$ cat src/rtl/acc_row_drain_if.sv
// acc_row_drain_if: tile capture and row stream signals between accumulator, drain stage and consumer
interface acc_row_drain_if #(
  parameter int N        = 4,
  parameter int NUM_BITS = 16
);
  localparam int IDX_W = $clog2(N);
  logic [N-1:0][N-1:0][NUM_BITS-1:0] mat_i;
  logic                              mat_valid_i;
  logic                              mat_ready_o;
  logic                              acc_clr_o;
  logic [N-1:0][NUM_BITS-1:0]        row_o;
  logic [IDX_W-1:0]                  row_idx_o;
  logic                              row_valid_o;
  logic                              row_ready_i;
  logic                              row_last_o;
  logic                              busy_o;
  modport slave (
    input  mat_i, mat_valid_i, row_ready_i,
    output mat_ready_o, acc_clr_o, row_o, row_idx_o, row_valid_o, row_last_o, busy_o
  );
  modport master (
    output mat_i, mat_valid_i, row_ready_i,
    input  mat_ready_o, acc_clr_o, row_o, row_idx_o, row_valid_o, row_last_o, busy_o
  );
endinterface

$ cat src/rtl/acc_row_drain.sv
// acc_row_drain: captures an NxN tile in one cycle and streams it out one row per handshake; DRAIN_TRANSPOSE_EN streams columns instead
module acc_row_drain #(
  parameter int N        = 4,
  parameter int NUM_BITS = 16
) (
  input logic            clk_i,
  input logic            rst_i,
  acc_row_drain_if.slave bus
);
  localparam int IDX_W = $clog2(N);
  localparam logic [0:0] IDLE  = 1'b0;
  localparam logic [0:0] DRAIN = 1'b1;
  localparam logic [IDX_W-1:0] LAST = IDX_W'(N - 1);
  logic [0:0]                        state_q, state_d;
  logic [N-1:0][N-1:0][NUM_BITS-1:0] tile_q, tile_d;
  logic [IDX_W-1:0]                  cnt_q, cnt_d;
  logic                              clr_q, clr_d;
  logic                              capture, xfer;
  logic [N-1:0][NUM_BITS-1:0]        row;
  // capture a tile while idle, advance one row per accepted transfer while draining
  always_comb begin
    capture = state_q == IDLE && bus.mat_valid_i;
    xfer    = state_q == DRAIN && bus.row_ready_i;
    tile_d  = capture ? bus.mat_i : tile_q;
    clr_d   = capture;
    cnt_d   = capture ? '0 : xfer ? (cnt_q == LAST ? '0 : cnt_q + 1'b1) : cnt_q;
    state_d = capture ? DRAIN : (xfer && cnt_q == LAST) ? IDLE : state_q;
  end
`ifdef DRAIN_TRANSPOSE_EN
  // present column cnt_q of the held tile: element j comes from row j
  always_comb begin
    for (int j = 0; j < N; j++) row[j] = tile_q[j][cnt_q];
  end
`else
  // present row cnt_q of the held tile
  always_comb begin
    row = tile_q[cnt_q];
  end
`endif
  // state registers; reset discards any held tile
  always_ff @(posedge clk_i or posedge rst_i) begin
    if (rst_i) begin
      state_q <= IDLE;
      tile_q  <= '0;
      cnt_q   <= '0;
      clr_q   <= 1'b0;
    end else begin
      state_q <= state_d;
      tile_q  <= tile_d;
      cnt_q   <= cnt_d;
      clr_q   <= clr_d;
    end
  end
  assign bus.row_o       = row;
  assign bus.row_idx_o   = cnt_q;
  assign bus.row_valid_o = state_q == DRAIN;
  assign bus.busy_o      = state_q == DRAIN;
  assign bus.row_last_o  = state_q == DRAIN && cnt_q == LAST;
  assign bus.mat_ready_o = state_q == IDLE;
  assign bus.acc_clr_o   = clr_q;
endmodule

$ cat src/flat_wrapper.sv
// flat-port wrapper written by rule: the top's interface ports become plain ports
module acc_row_drain_flat 
#(
  parameter int N        = 4,
  parameter int NUM_BITS = 16
)
  (clk_i, rst_i, bus_mat_i, bus_mat_valid_i, bus_row_ready_i, bus_mat_ready_o, bus_acc_clr_o, bus_row_o, bus_row_idx_o, bus_row_valid_o, bus_row_last_o, bus_busy_o);
  acc_row_drain_if #(.N(N), .NUM_BITS(NUM_BITS)) bus_i ();
  input logic clk_i;
  input logic rst_i;
  input wire logic [$bits(bus_i.mat_i)-1:0] bus_mat_i;
  input wire logic [$bits(bus_i.mat_valid_i)-1:0] bus_mat_valid_i;
  input wire logic [$bits(bus_i.row_ready_i)-1:0] bus_row_ready_i;
  output wire logic [$bits(bus_i.mat_ready_o)-1:0] bus_mat_ready_o;
  output wire logic [$bits(bus_i.acc_clr_o)-1:0] bus_acc_clr_o;
  output wire logic [$bits(bus_i.row_o)-1:0] bus_row_o;
  output wire logic [$bits(bus_i.row_idx_o)-1:0] bus_row_idx_o;
  output wire logic [$bits(bus_i.row_valid_o)-1:0] bus_row_valid_o;
  output wire logic [$bits(bus_i.row_last_o)-1:0] bus_row_last_o;
  output wire logic [$bits(bus_i.busy_o)-1:0] bus_busy_o;
  assign bus_i.mat_i = bus_mat_i;
  assign bus_i.mat_valid_i = bus_mat_valid_i;
  assign bus_i.row_ready_i = bus_row_ready_i;
  assign bus_mat_ready_o = bus_i.mat_ready_o;
  assign bus_acc_clr_o = bus_i.acc_clr_o;
  assign bus_row_o = bus_i.row_o;
  assign bus_row_idx_o = bus_i.row_idx_o;
  assign bus_row_valid_o = bus_i.row_valid_o;
  assign bus_row_last_o = bus_i.row_last_o;
  assign bus_busy_o = bus_i.busy_o;
  acc_row_drain #(.N(N), .NUM_BITS(NUM_BITS)) u_core (.clk_i(clk_i), .rst_i(rst_i), .bus(bus_i));
endmodule
$ cat config.mk
export PLATFORM = asap7
export DESIGN_NAME = acc_row_drain_flat
export DESIGN_NICKNAME = d
export VERILOG_FILES = /design/src/rtl/acc_row_drain_if.sv /design/src/rtl/acc_row_drain.sv /design/src/flat_wrapper.sv
export SDC_FILE = /design/constraint.sdc
export NUM_CORES = 1
export LEC_CHECK = 0
export BUFFER_PORTS_ARGS = -buffer_cell BUFx3_ASAP7_75t_R
export CAP_MARGIN = 30
export CORE_ASPECT_RATIO = 0.7
export CORE_UTILIZATION = 49
export CORNER = BC
export CTS_CLUSTER_DIAMETER = 40
export DETAILED_ROUTE_END_ITERATION = 16
export PLACE_DENSITY = 0.85
export SLEW_MARGIN = 10
export SYNTH_ARGS = -nofsm -noshare
export SYNTH_HDL_FRONTEND = slang
export SYNTH_SLANG_ARGS = --single-unit
$ cat constraint.sdc
# times in ps, capacitances in fF
create_clock -name clk_i -period 1438 [get_ports clk_i]
set_input_delay 71.9 -clock clk_i [delete_from_list [all_inputs] [get_ports clk_i]]
set_output_delay 71.9 -clock clk_i [all_outputs]
set_load 2 [all_outputs]
==> flow_summary_export.csv, run 1 <==
group,metric,value,unit
clock_network,numCtsBuffers,14,
floorplanning,core,382.3,µm²
floorplanning,pin_count,331,
global_route,grt-ovfl-total,0,
routing,dr.pass1.iters,5,
global_route,grt_start_max_net_pins,130,
timing,max_slew_margin,17.96,%
yosys,synth_top_area_cell,"DFFASRHQNx1",
clock_network,clk_path_buf_depth,3,
yosys,ys_seq_area_share,51.46,%
worst_setup_path,setup.worst_path.start_class,"flop",
timing,worst_clock_skew,3.969,ps
routing,via_count,13860,
timing,fin_crit_sh,28.08,%
yosys,ys.flop_type,"DFFASRHQNx1",
yosys,synth_area_leaders,"DFFASRHQNx1 51%, OA21x2 14%, NAND2x1 12%, OR2x2 5.8%, OAI21x1 4.0%",
clock_network,cts_setup_buffers,0,
yosys,netlist.area_leader.share,51.46,%
floorplanning,rows,60,
yosys,syn_inst,1275,
clock_network,cts_tree,"done",
place,placed_area,230.3,µm²
timing,fmax,2477,MHz
worst_setup_path,worst-path-max-fanout,121,
routing,viasPerCell,7.194,
worst_setup_path,crit_path_top_delay_cell,"INVx3",
clock_network,ctsRootBufferMaster,"BUFx8",
place,numPortBuffers,330,
pwr,power.leakage,128.0,nW
layout,final_area,236.7,µm²
hold_path,min_path_type,"in2async",
global_route,grt_pass1_vias,12860,
floorplanning,dieHeight,18.54,µm
pwr,peakVddDrop,2.102,mV
clock_network,clkTransAtPathRegs,20,ps
timing,grt_setup_unrepaired,"false",
timing,setup_tns,0,ps
pwr,finalPower,1.631,mW
clock_network,ctsHoldBuffers,0,
timing,report.final.slew_viol_count,0,
pwr,p_per_area,6890,mW/mm²
clock_network,htreeDepth,1,
yosys,syn_area_per_cell,0.1502,µm²
worst_setup_path,critical_path_class,"reg2out",
floorplanning,dieArea,475.2,µm²
yosys,ys_seq_elements,260,
yosys,yosys_warnings,1,
timing,hold_violations,0,
timing,setup_viol,0,
yosys,synth.cell_area,191.5,µm²
layout,num-nets-final,2060,
clock_network,post_cts_resize_count,0,
routing,routed_wl,4.468,mm
timing,layout_min_cycle_time,403.8,ps
worst_setup_path,slowest_delay,60,ps
worst_setup_path,cp_cell_sequence,"BUFx6f > INVx3 > BUFx16f > OAI21x1 > AO21x1 > BUFx3",
worst_setup_path,critPathRequiredTime,1366,ps
routing,avgRoutedWirePerCell,2.319,µm
yosys,synth.most_common_cell,"DFFASRHQNx1",
run,cap_violations,0,
floorplanning,start_util,50.10,%
routing,ant_nets,0,
timing,worst_pin_slew,262.5,ps
layout,nFillCells,1856,
floorplanning,die_w,25.63,µm
yosys,synthTopCellsByCount,"260 x DFFASRHQNx1, 257 x OA21x2, 256 x NAND2x1",
place,dp_hpwl,3.126,mm
clock_network,cts_sinks,260,
yosys,yosysUniqueCellTypes,19,
clock_network,clock_latency,62,ps
worst_setup_path,critical_path_arrival,332,ps
routing,drc_errors,0,
yosys,async_reset_ff_share,100.0,%
worst_setup_path,cp-end-kind,"primary output",
routing,first_iter_violations,369,
layout,area_delta_synth_final,23.59,%
global_route,grt_pass1_wl,6.865,mm
layout,drive_gt1_share,45.88,%
layout,n_antenna_cell,0,
status,run_status,"completed",
place,routabilityCongestion,0.5788,
global_route,grt_use_total,11.14,%
state kept, by name, summed over array words and instances (netlist names):
signal                flops
u_core.bus.row_idx_o      2
u_core.tile_q           256
u_core.bus.acc_clr_o      1
u_core.bus.busy_o         1
per-layer routing:
layer	part of all wire (%)	global-route usage [%]	vias up	wire length, µm
M1	-	-	4969	-
M2	33	26.46	7572	1469
M3	46	21.13	1084	2068
M4	15	4.180	238	663
M5	6.0	3.522	0	267
M6	0	0	0	0
M7	0	0	-	0
report_power, final:
group          internal (mW)  leakage [nW]  switching (mW)
registers              0.475          32.2          0.0886
logic                  0.488          90.5           0.384
clock network          0.102          5.27          0.0931
total                   1.07           128           0.566
worst paths after layout:
kind	slack, ps	endpoint	cells past startpoint	start
max	1034	bus_row_o[3]	6	u_core.bus.row_idx_o[0]
min	13	u_core.tile_q[146]	2	rst_i
max reg2reg	1124	u_core.tile_q[217]	5	u_core.bus.busy_o
min reg2reg	47	u_core.tile_q[114]	2	u_core.tile_q[114]
max in group asynchronous	1171	u_core.tile_q[169]	6	rst_i
min in group clk_i	18	u_core.tile_q[67]	2	bus_mat_i[67]
per-stage QoR:
step	hold slack [ps]	std cells	util, %	worst slack [ps]
3_3_place_gp	46.46	1894	59.66	1050
3_5_place_dp	46.57	1901	60.24	1061
5_1_grt	12.59	1927	61.92	1016
2_1_floorplan	45.75	1534	-	871.0
6_report	13.25	1927	61.92	1034
4_1_cts	16.84	1924	61.67	991.6
kinds of logic (layout without fill, tap and decap cells):
| logic type | Yosys count | in the layout | synth area share [%] |
|---|---|---|---|
| other cells | 1 | 260 | 0.02284 |
| buf+inv | 172 | 445 | 6.014 |
| compound gates | 453 | 453 | 24.67 |
| xor+xnor | 1 | 1 | 0.08373 |
| simple gates | 388 | 388 | 17.75 |
| flops | 260 | 260 | 51.46 |
area by class of cell:
cell class,instances,area [µm²],share of cell area (%)
timing repair buffer,350,33.18,14.02
tap,120,3.499,1.478
clock inverter,2,0.1750,0.07391
clock buffer,21,5.278,2.230
tie,260,11.37,4.804
inverter,72,3.237,1.367
sequential,260,98.56,41.64
multi-input combinational,842,81.41,34.39
worst max-delay path, delay by kind of cell (launching register included):
family / cells / cell delay, ps
AO/OA/AOI/OAI: 2 / 40
buffers and inverters: 4 / 142
flip-flops: 1 / 43
layout by cell type (no fill, tap or decap), drive strengths merged:
master,n
BUF,371
DFFASRHQN,260
TIEHI,260
OA21,257
NAND2,257
OR2,128
INV,74
AO21,65
OAI21,65
OA211,64
OR3,3
AOI22,1
OA22,1
XOR2,1
No activity file was read; power rests on OpenSTA's default activity.
==> run 2: changes to the inputs <==
--- a/config.mk
+++ b/config.mk
@@ -5,6 +5,7 @@
 export SDC_FILE = /design/constraint.sdc
 export NUM_CORES = 1
 export LEC_CHECK = 0
+export ABC_AREA = 1
 export BUFFER_PORTS_ARGS = -buffer_cell BUFx3_ASAP7_75t_R
 export CAP_MARGIN = 30
 export CORE_ASPECT_RATIO = 0.7
@@ -12,7 +13,7 @@
 export CORNER = BC
 export CTS_CLUSTER_DIAMETER = 40
 export DETAILED_ROUTE_END_ITERATION = 16
-export PLACE_DENSITY = 0.85
+export PLACE_DENSITY = 0.88
 export SLEW_MARGIN = 10
 export SYNTH_ARGS = -nofsm -noshare
 export SYNTH_HDL_FRONTEND = slang
==> constraint.sdc (replaced) <==
# times in ps, capacitances in fF
create_clock -name clk_i -period 350 [get_ports clk_i]
set_input_delay 17.5 -clock clk_i [delete_from_list [all_inputs] [get_ports clk_i]]
set_output_delay 17.5 -clock clk_i [all_outputs]
set_load 2 [all_outputs]
==> run 2 against run 1 <==
  * The run now ends with hold timing, slew limit, setup timing unresolved
  * Register-to-register slack lost 1000 ps
  * Clock power rose to 4.2 times the previous value
  * Cell count increased by 48%
  * Worst setup slack lost 1100 ps
  * Routed wire length increased by 50%
  * Highest routed layer unchanged
==> flow_summary_export.csv, run 2 <==
group,metric,value,unit
floorplanning,dieArea,482.9,µm²
hold_path,min_path_type,"in2reg",
status,run_status,"complete, but fails checks",
timing,worst_pin_slew,337.6,ps
worst_setup_path,critical_path_arrival,392,ps
pwr,p_per_area,24380,mW/mm²
routing,drc_errors,0,
timing,layout_min_cycle_time,409.7,ps
floorplanning,pin_count,331,
yosys,ys_seq_elements,260,
yosys,netlist.area_leader.share,50.56,%
layout,final_cell_mix,"852 x BUFx2, 342 x BUFx3, 260 x DFFASRHQNx1, 260 x TIEHIx1, 256 x AO21x1",
yosys,synthTopCellsByCount,"260 x DFFASRHQNx1, 256 x AO21x1, 133 x INVx1",
yosys,syn_inst,1354,
yosys,ys_seq_area_share,50.56,%
clock_network,clk_path_buf_depth,3,
layout,area_delta_synth_final,53.74,%
yosys,ys.flop_type,"DFFASRHQNx1",
timing,max_slew_margin,-5.488,%
floorplanning,rows,61,
layout,num-nets-final,2981,
layout,n_antenna_cell,0,
yosys,synth.cell_area,194.9,µm²
timing,hold_violations,1,
layout,nFillCells,1303,
worst_setup_path,cp-end-kind,"primary output",
floorplanning,start_util,49.81,%
worst_setup_path,critPathBufInv,3,
worst_setup_path,slowest_delay,58,ps
clock_network,clkTransAtPathRegs,22,ps
timing,finalWorstSetupSlack,-59.66,ps
clock_network,cts_tree,"done",
yosys,synth.most_common_cell,"DFFASRHQNx1",
layout,stdcell_count,2851,
clock_network,htreeDepth,1,
routing,viasPerCell,6.942,
floorplanning,dieHeight,18.69,µm
layout,drive_gt1_share,50.13,%
yosys,synth_top_area_cell,"DFFASRHQNx1",
timing,fmax,2441,MHz
timing,setup_viol,31,
yosys,yosysUniqueCellTypes,18,
timing,report.final.slew_viol_count,40,
clock_network,numCtsBuffers,14,
worst_setup_path,crit_family,"buffers and inverters",
place,dp_hpwl,3.201,mm
global_route,grt_pass1_wl,8.193,mm
worst_setup_path,crit_path_top_delay_cell,"DFFASRHQNx1",
worst_setup_path,setup.worst_path.start_class,"flop",
pwr,peakVddDrop,10.84,mV
floorplanning,core,391.3,µm²
routing,ant_nets,0,
yosys,synth_area_leaders,"DFFASRHQNx1 51%, AO21x1 11%, OA21x2 6.7%, NAND2x1 5.9%, NOR2x1 5.8%",
yosys,syn_area_per_cell,0.1440,µm²
timing,setup_tns,-815.9,ps
clock_network,ctsRootBufferMaster,"BUFx8",
layout,layout_commonest_cell,"BUFx2",
run,cap_violations,0,
clock_network,clock_latency,64,ps
routing,first_iter_violations,480,
place,numPortBuffers,330,
timing,worst_clock_skew,5.534,ps
routing,via_count,19790,
routing,dr.pass1.iters,4,
global_route,grt-ovfl-total,0,
global_route,grt_pass1_vias,16050,
layout,largest_reg_flops,256,
routing,avgRoutedWirePerCell,2.350,µm
layout,top_register,"u_core.tile_q",
global_route,grt_start_max_net_pins,139,
yosys,yosys_warnings,1,
place,routabilityCongestion,0.5833,
clock_network,cts_sinks,260,
yosys,async_reset_ff_share,100.0,%
worst_setup_path,critPathRequiredTime,333,ps
worst_setup_path,critical_path_class,"reg2out",
place,place_inst,1974,
worst_setup_path,worst-path-max-fanout,103,
worst_setup_path,cp_cell_sequence,"BUFx24 > BUFx16f > NAND2x1 > AOI22x1 > BUFx3",
global_route,grt_use_total,12.95,%
status,violations,"hold timing, slew limit, setup timing",
place,dp_slack,139.5,ps
pwr,power.leakage,151.4,nW
timing,fin_crit_sh,117.0,%
timing,fin_hold_ws,-0.4479,ps
floorplanning,die_w,25.84,µm
routing,routed_wl,6.701,mm
## run 2: changes by cell type in the layout (fill, tap and decap cells not counted), sizes merged, moves of 65 or more
cell / previous run / this run
INV: 74 / 139
NAND2: 257 / 132
NOR2: 0 / 130
OR2: 128 / 0
OA21: 257 / 128
AO21: 65 / 256
BUF: 371 / 1226
AND3: 0 / 128
## run 2: what timing repair did
action	in CTS	in global routing
hold endpoints to repair	359	231
gates resized for setup	0	3
endpoints found under the setup margin	0	14
setup buffers	0	0
hold buffers	402	449
## run 2: layout make-up
type | instances | area, µm² | share of cell area (%)
multi-input combinational | 844 | 79.87 | 26.65
inverter | 134 | 5.949 | 1.985
clock inverter | 5 | 0.4228 | 0.1411
sequential | 260 | 98.56 | 32.89
tap | 122 | 3.558 | 1.187
timing repair buffer | 1207 | 94.93 | 31.68
tie | 260 | 11.37 | 3.795
clock buffer | 19 | 5.030 | 1.678
## run 2: kinds of logic (layout without fill, tap and decap cells)
logic type             Yosys count  count (layout)  synth area share, %
other                            1             260              0.02244
DFF                            260             260                50.56
and+or+nand+nor                392             392                17.62
buffers and inverters          249            1365                8.579
AOI/OAI and AO/OA              452             452                23.22
## run 2: final timing paths
check / slack, ps / startpoint / cells after the start / endpoint
setup / recovery: -60 / u_core.bus.row_idx_o[0] / 5 / bus_row_o[13]
max in group asynchronous: 212 / rst_i / 6 / u_core.tile_q[197]
hold / removal: -0.4 / bus_mat_i[216] / 5 / u_core.tile_q[216]
hold reg to reg: 49 / u_core.tile_q[50] / 2 / u_core.tile_q[50]
setup reg to reg: 85 / u_core.bus.busy_o / 4 / u_core.tile_q[134]
min in group asynchronous: 5 / rst_i / 5 / u_core.tile_q[223]
## run 2: through the flow
step	cell area, µm²	power, mW	utilization [%]
2_1_floorplan	206.3	5.005	-
4_1_cts	266.1	6.875	68.01
3_5_place_dp	231.4	5.700	59.13
3_3_place_gp	231.4	5.652	59.13
6_report	299.7	7.307	76.58
5_1_grt	299.7	7.444	76.58
## run 2: tightest hold or removal path, delay by kind of cell
kind | cells | cell delay (ps)
buffers and inverters | 4 | 47
AOI/OAI and AO/OA | 1 | 14
## run 2: per-layer routing
layer / global-route usage (%) / vias to the layer above / share of wire [%] / wire (µm)
M7: 0 / - / 0 / 0
M6: 0 / 0 / 0 / 0
M5: 3.684 / 0 / 5.8 / 392
M4: 3.281 / 359 / 14 / 942
M3: 27.68 / 2219 / 54 / 3605
M2: 28.83 / 10280 / 26 / 1760
M1: - / 6936 / - / -
## run 2: report_power, final
| part | switching, mW | internal, mW | leakage (nW) | total, mW |
|---|---|---|---|---|
| registers | 0.332 | 1.89 | 29.8 | 2.23 |
| logic | 2.10 | 2.17 | 116 | 4.27 |
| clock network | 0.407 | 0.409 | 5.26 | 0.816 |
==> run 3: changes to the inputs <==
--- a/config.mk
+++ b/config.mk
@@ -13,7 +13,7 @@
 export CORNER = BC
 export CTS_CLUSTER_DIAMETER = 40
 export DETAILED_ROUTE_END_ITERATION = 16
-export PLACE_DENSITY = 0.88
+export PLACE_DENSITY = 0.85
 export SLEW_MARGIN = 10
 export SYNTH_ARGS = -nofsm -noshare
 export SYNTH_HDL_FRONTEND = slang
==> constraint.sdc (replaced) <==
# times in ps, capacitances in fF
create_clock -name clk_i -period 420 [get_ports clk_i]
set_input_delay 21 -clock clk_i [delete_from_list [all_inputs] [get_ports clk_i]]
set_output_delay 21 -clock clk_i [all_outputs]
set_load 2 [all_outputs]
==> run 3 against run 2 <==
  * The flow finishes with violations (slew limit)
  * Core utilization down 3.2 points
  * Via count down 7.3%
  * Worst hold slack better by 1.3 ps
  * Combinational power down 21%
  * Sequential share of layout area up 1.5 points
  * Total power down 19%
  * Non-clock buffer count down 159
  * Clock power down 19%
  * Largest power group unchanged
==> flow_summary_export.csv, run 3 (synthesis gave the netlist of run 2 again) <==
group,metric,value,unit
worst_setup_path,timing.rr.start,"u_core.bus.busy_o",
clock_network,clock_latency,65,ps
worst_setup_path,r2r_cells,4,
clock_network,ctsRootBufferMaster,"BUFx8",
clock_network,cts_tree,"done",
hold_path,hold_start,"bus_mat_i[106]",
floorplanning,rows,61,
place,routabilityCongestion,0.5818,
pwr,finalPower,5.892,mW
place,placed_area,230.8,µm²
layout,n_antenna_cell,0,
layout,layout_commonest_cell,"BUFx2",
routing,first_iter_violations,470,
hold_path,min_path_type,"in2reg",
place,numPortBuffers,330,
routing,viasPerCell,6.821,
clock_network,htreeDepth,1,
timing,report.final.slew_viol_count,26,
worst_setup_path,setup.worst_path.start_class,"flop",
routing,dr.pass1.iters,4,
routing,drc_errors,0,
floorplanning,core,391.3,µm²
worst_setup_path,crit_path_top_delay_cell,"DFFASRHQNx1",
routing,dr_wl_m3,3.126,mm
timing,fin_crit_sh,77.08,%
timing,max_slew_margin,-5.512,%
worst_setup_path,critical_path_class,"reg2out",
routing,wl_m4,841,µm
floorplanning,die_w,25.84,µm
global_route,grt_start_max_net_pins,129,
floorplanning,pin_count,331,
global_route,grt_use_total,12.41,%
worst_setup_path,cp_cell_sequence,"BUFx6f > OA21x2 > AOI22x1 > BUFx3",
layout,drive_gt1_share,46.86,%
global_route,grt_pass1_wl,7.885,mm
layout,final_area,287.0,µm²
routing,via_count,18340,
floorplanning,start_util,49.81,%
worst_setup_path,slowest_delay,77,ps
floorplanning,dieHeight,18.69,µm
clock_network,clk_path_buf_depth,3,
worst_setup_path,r2r_slack,146,ps
timing,hold_violations,0,
pwr,power.leakage,142.2,nW
clock_network,cts_sinks,260,
pwr,p_per_area,20530,mW/mm²
worst_setup_path,critical_path_arrival,303,ps
pwr,peakVddDrop,8.261,mV
worst_setup_path,cp-end-kind,"primary output",
timing,grt_setup_unrepaired,"false",
worst_setup_path,r2r-end,"u_core.tile_q[209]",
run,cap_violations,0,
timing,setup_viol,0,
floorplanning,dieArea,482.9,µm²
layout,area_delta_synth_final,47.24,%
layout,top_register,"u_core.tile_q",
routing,ant_nets,0,
layout,num-nets-final,2822,
timing,setup_tns,0,ps
timing,worst_clock_skew,6.995,ps
place,dp_hpwl,3.204,mm
hold_path,whs_path_depth,5,
status,violations,"slew limit",
timing,worst_pin_slew,337.6,ps
layout,final_cell_mix,"692 x BUFx2, 344 x BUFx3, 260 x DFFASRHQNx1, 260 x TIEHIx1, 256 x AO21x1",
global_route,grt_pass1_vias,15340,
hold_path,hold_end,"u_core.tile_q[106]",
timing,layout_min_cycle_time,323.7,ps
clock_network,cts_setup_buffers,0,
routing,top_layer,"M5",
layout,nFillCells,1448,
clock_network,numCtsBuffers,14,
worst_setup_path,worst-path-max-fanout,83,
global_route,grt-ovfl-total,0,
worst_setup_path,critPathRequiredTime,399,ps
clock_network,clkTransAtPathRegs,21,ps
layout,largest_reg_flops,256,
routing,avgRoutedWirePerCell,2.219,µm
status,run_status,"complete, but fails checks",
timing,fin_hold_ws,0.8596,ps
routing,wl_m2,1.694,mm
routing,routed_wl,5.968,mm
timing,fmax,3089,MHz
run 3: routing by layer:
metal | up-vias | track usage [%]
M7 | - | 0
M2 | 9554 | 28.21
M3 | 1874 | 25.97
M1 | 6615 | -
M6 | 0 | 0
M5 | 0 | 3.157
M4 | 299 | 3.568
run 3: cell type report:
type,instances,area (µm²),area share (%)
flip-flops and latches,260,98.56,34.34
tie cells,260,11.37,3.962
clock buffers,19,5.030,1.753
repair buffers,1048,82.71,28.82
multi-input cells,844,79.69,27.77
inverters,134,5.949,2.073
well taps,122,3.558,1.239
clock inverters,2,0.1458,0.05080
run 3: per-stage QoR:
step	instances	worst slack [ps]	util, %
after global routing	2689	96.00	73.35
after global placement	1975	170.4	58.99
final	2689	96.27	73.35
after CTS	2398	114.2	67.80
after floorplan	1613	155.7	-
after detailed placement	1975	156.9	58.99
run 3: where the power goes:
group          switching [mW]  leakage, nW  internal (mW)
combinational            1.66          107           1.72
sequential              0.269         29.8           1.58
clock                   0.322         5.04          0.335
total                    2.26          142           3.64
run 3: worst max-delay path by stage:
stage / end / depth (start not counted) / from / slack, ps
final: bus_row_o[28] / 4 / u_core.bus.row_idx_o[0] / 96
after floorplan: u_core.bus.acc_clr_o / 1 / rst_i / 156
after detailed placement: u_core.tile_q[124] / 5 / bus_mat_valid_i / 157
after global placement: u_core.tile_q[254] / 4 / bus_mat_valid_i / 170
after global routing: bus_row_o[29] / 4 / u_core.bus.row_idx_o[0] / 96
after CTS: bus_row_o[14] / 5 / u_core.bus.row_idx_o[0] / 114
run 3: repair_timing:
action                                 4_1_cts  5_1_grt
resized for setup                            0        0
hold buffers                               402      289
endpoints found under the hold margin      286      175
run 3: critical path: cells and delay by family, from the launching register on:
family | cells | cell delay [ps]
buffers and inverters | 2 | 56
flip-flops | 1 | 77
AO/OA/AOI/OAI | 2 | 50
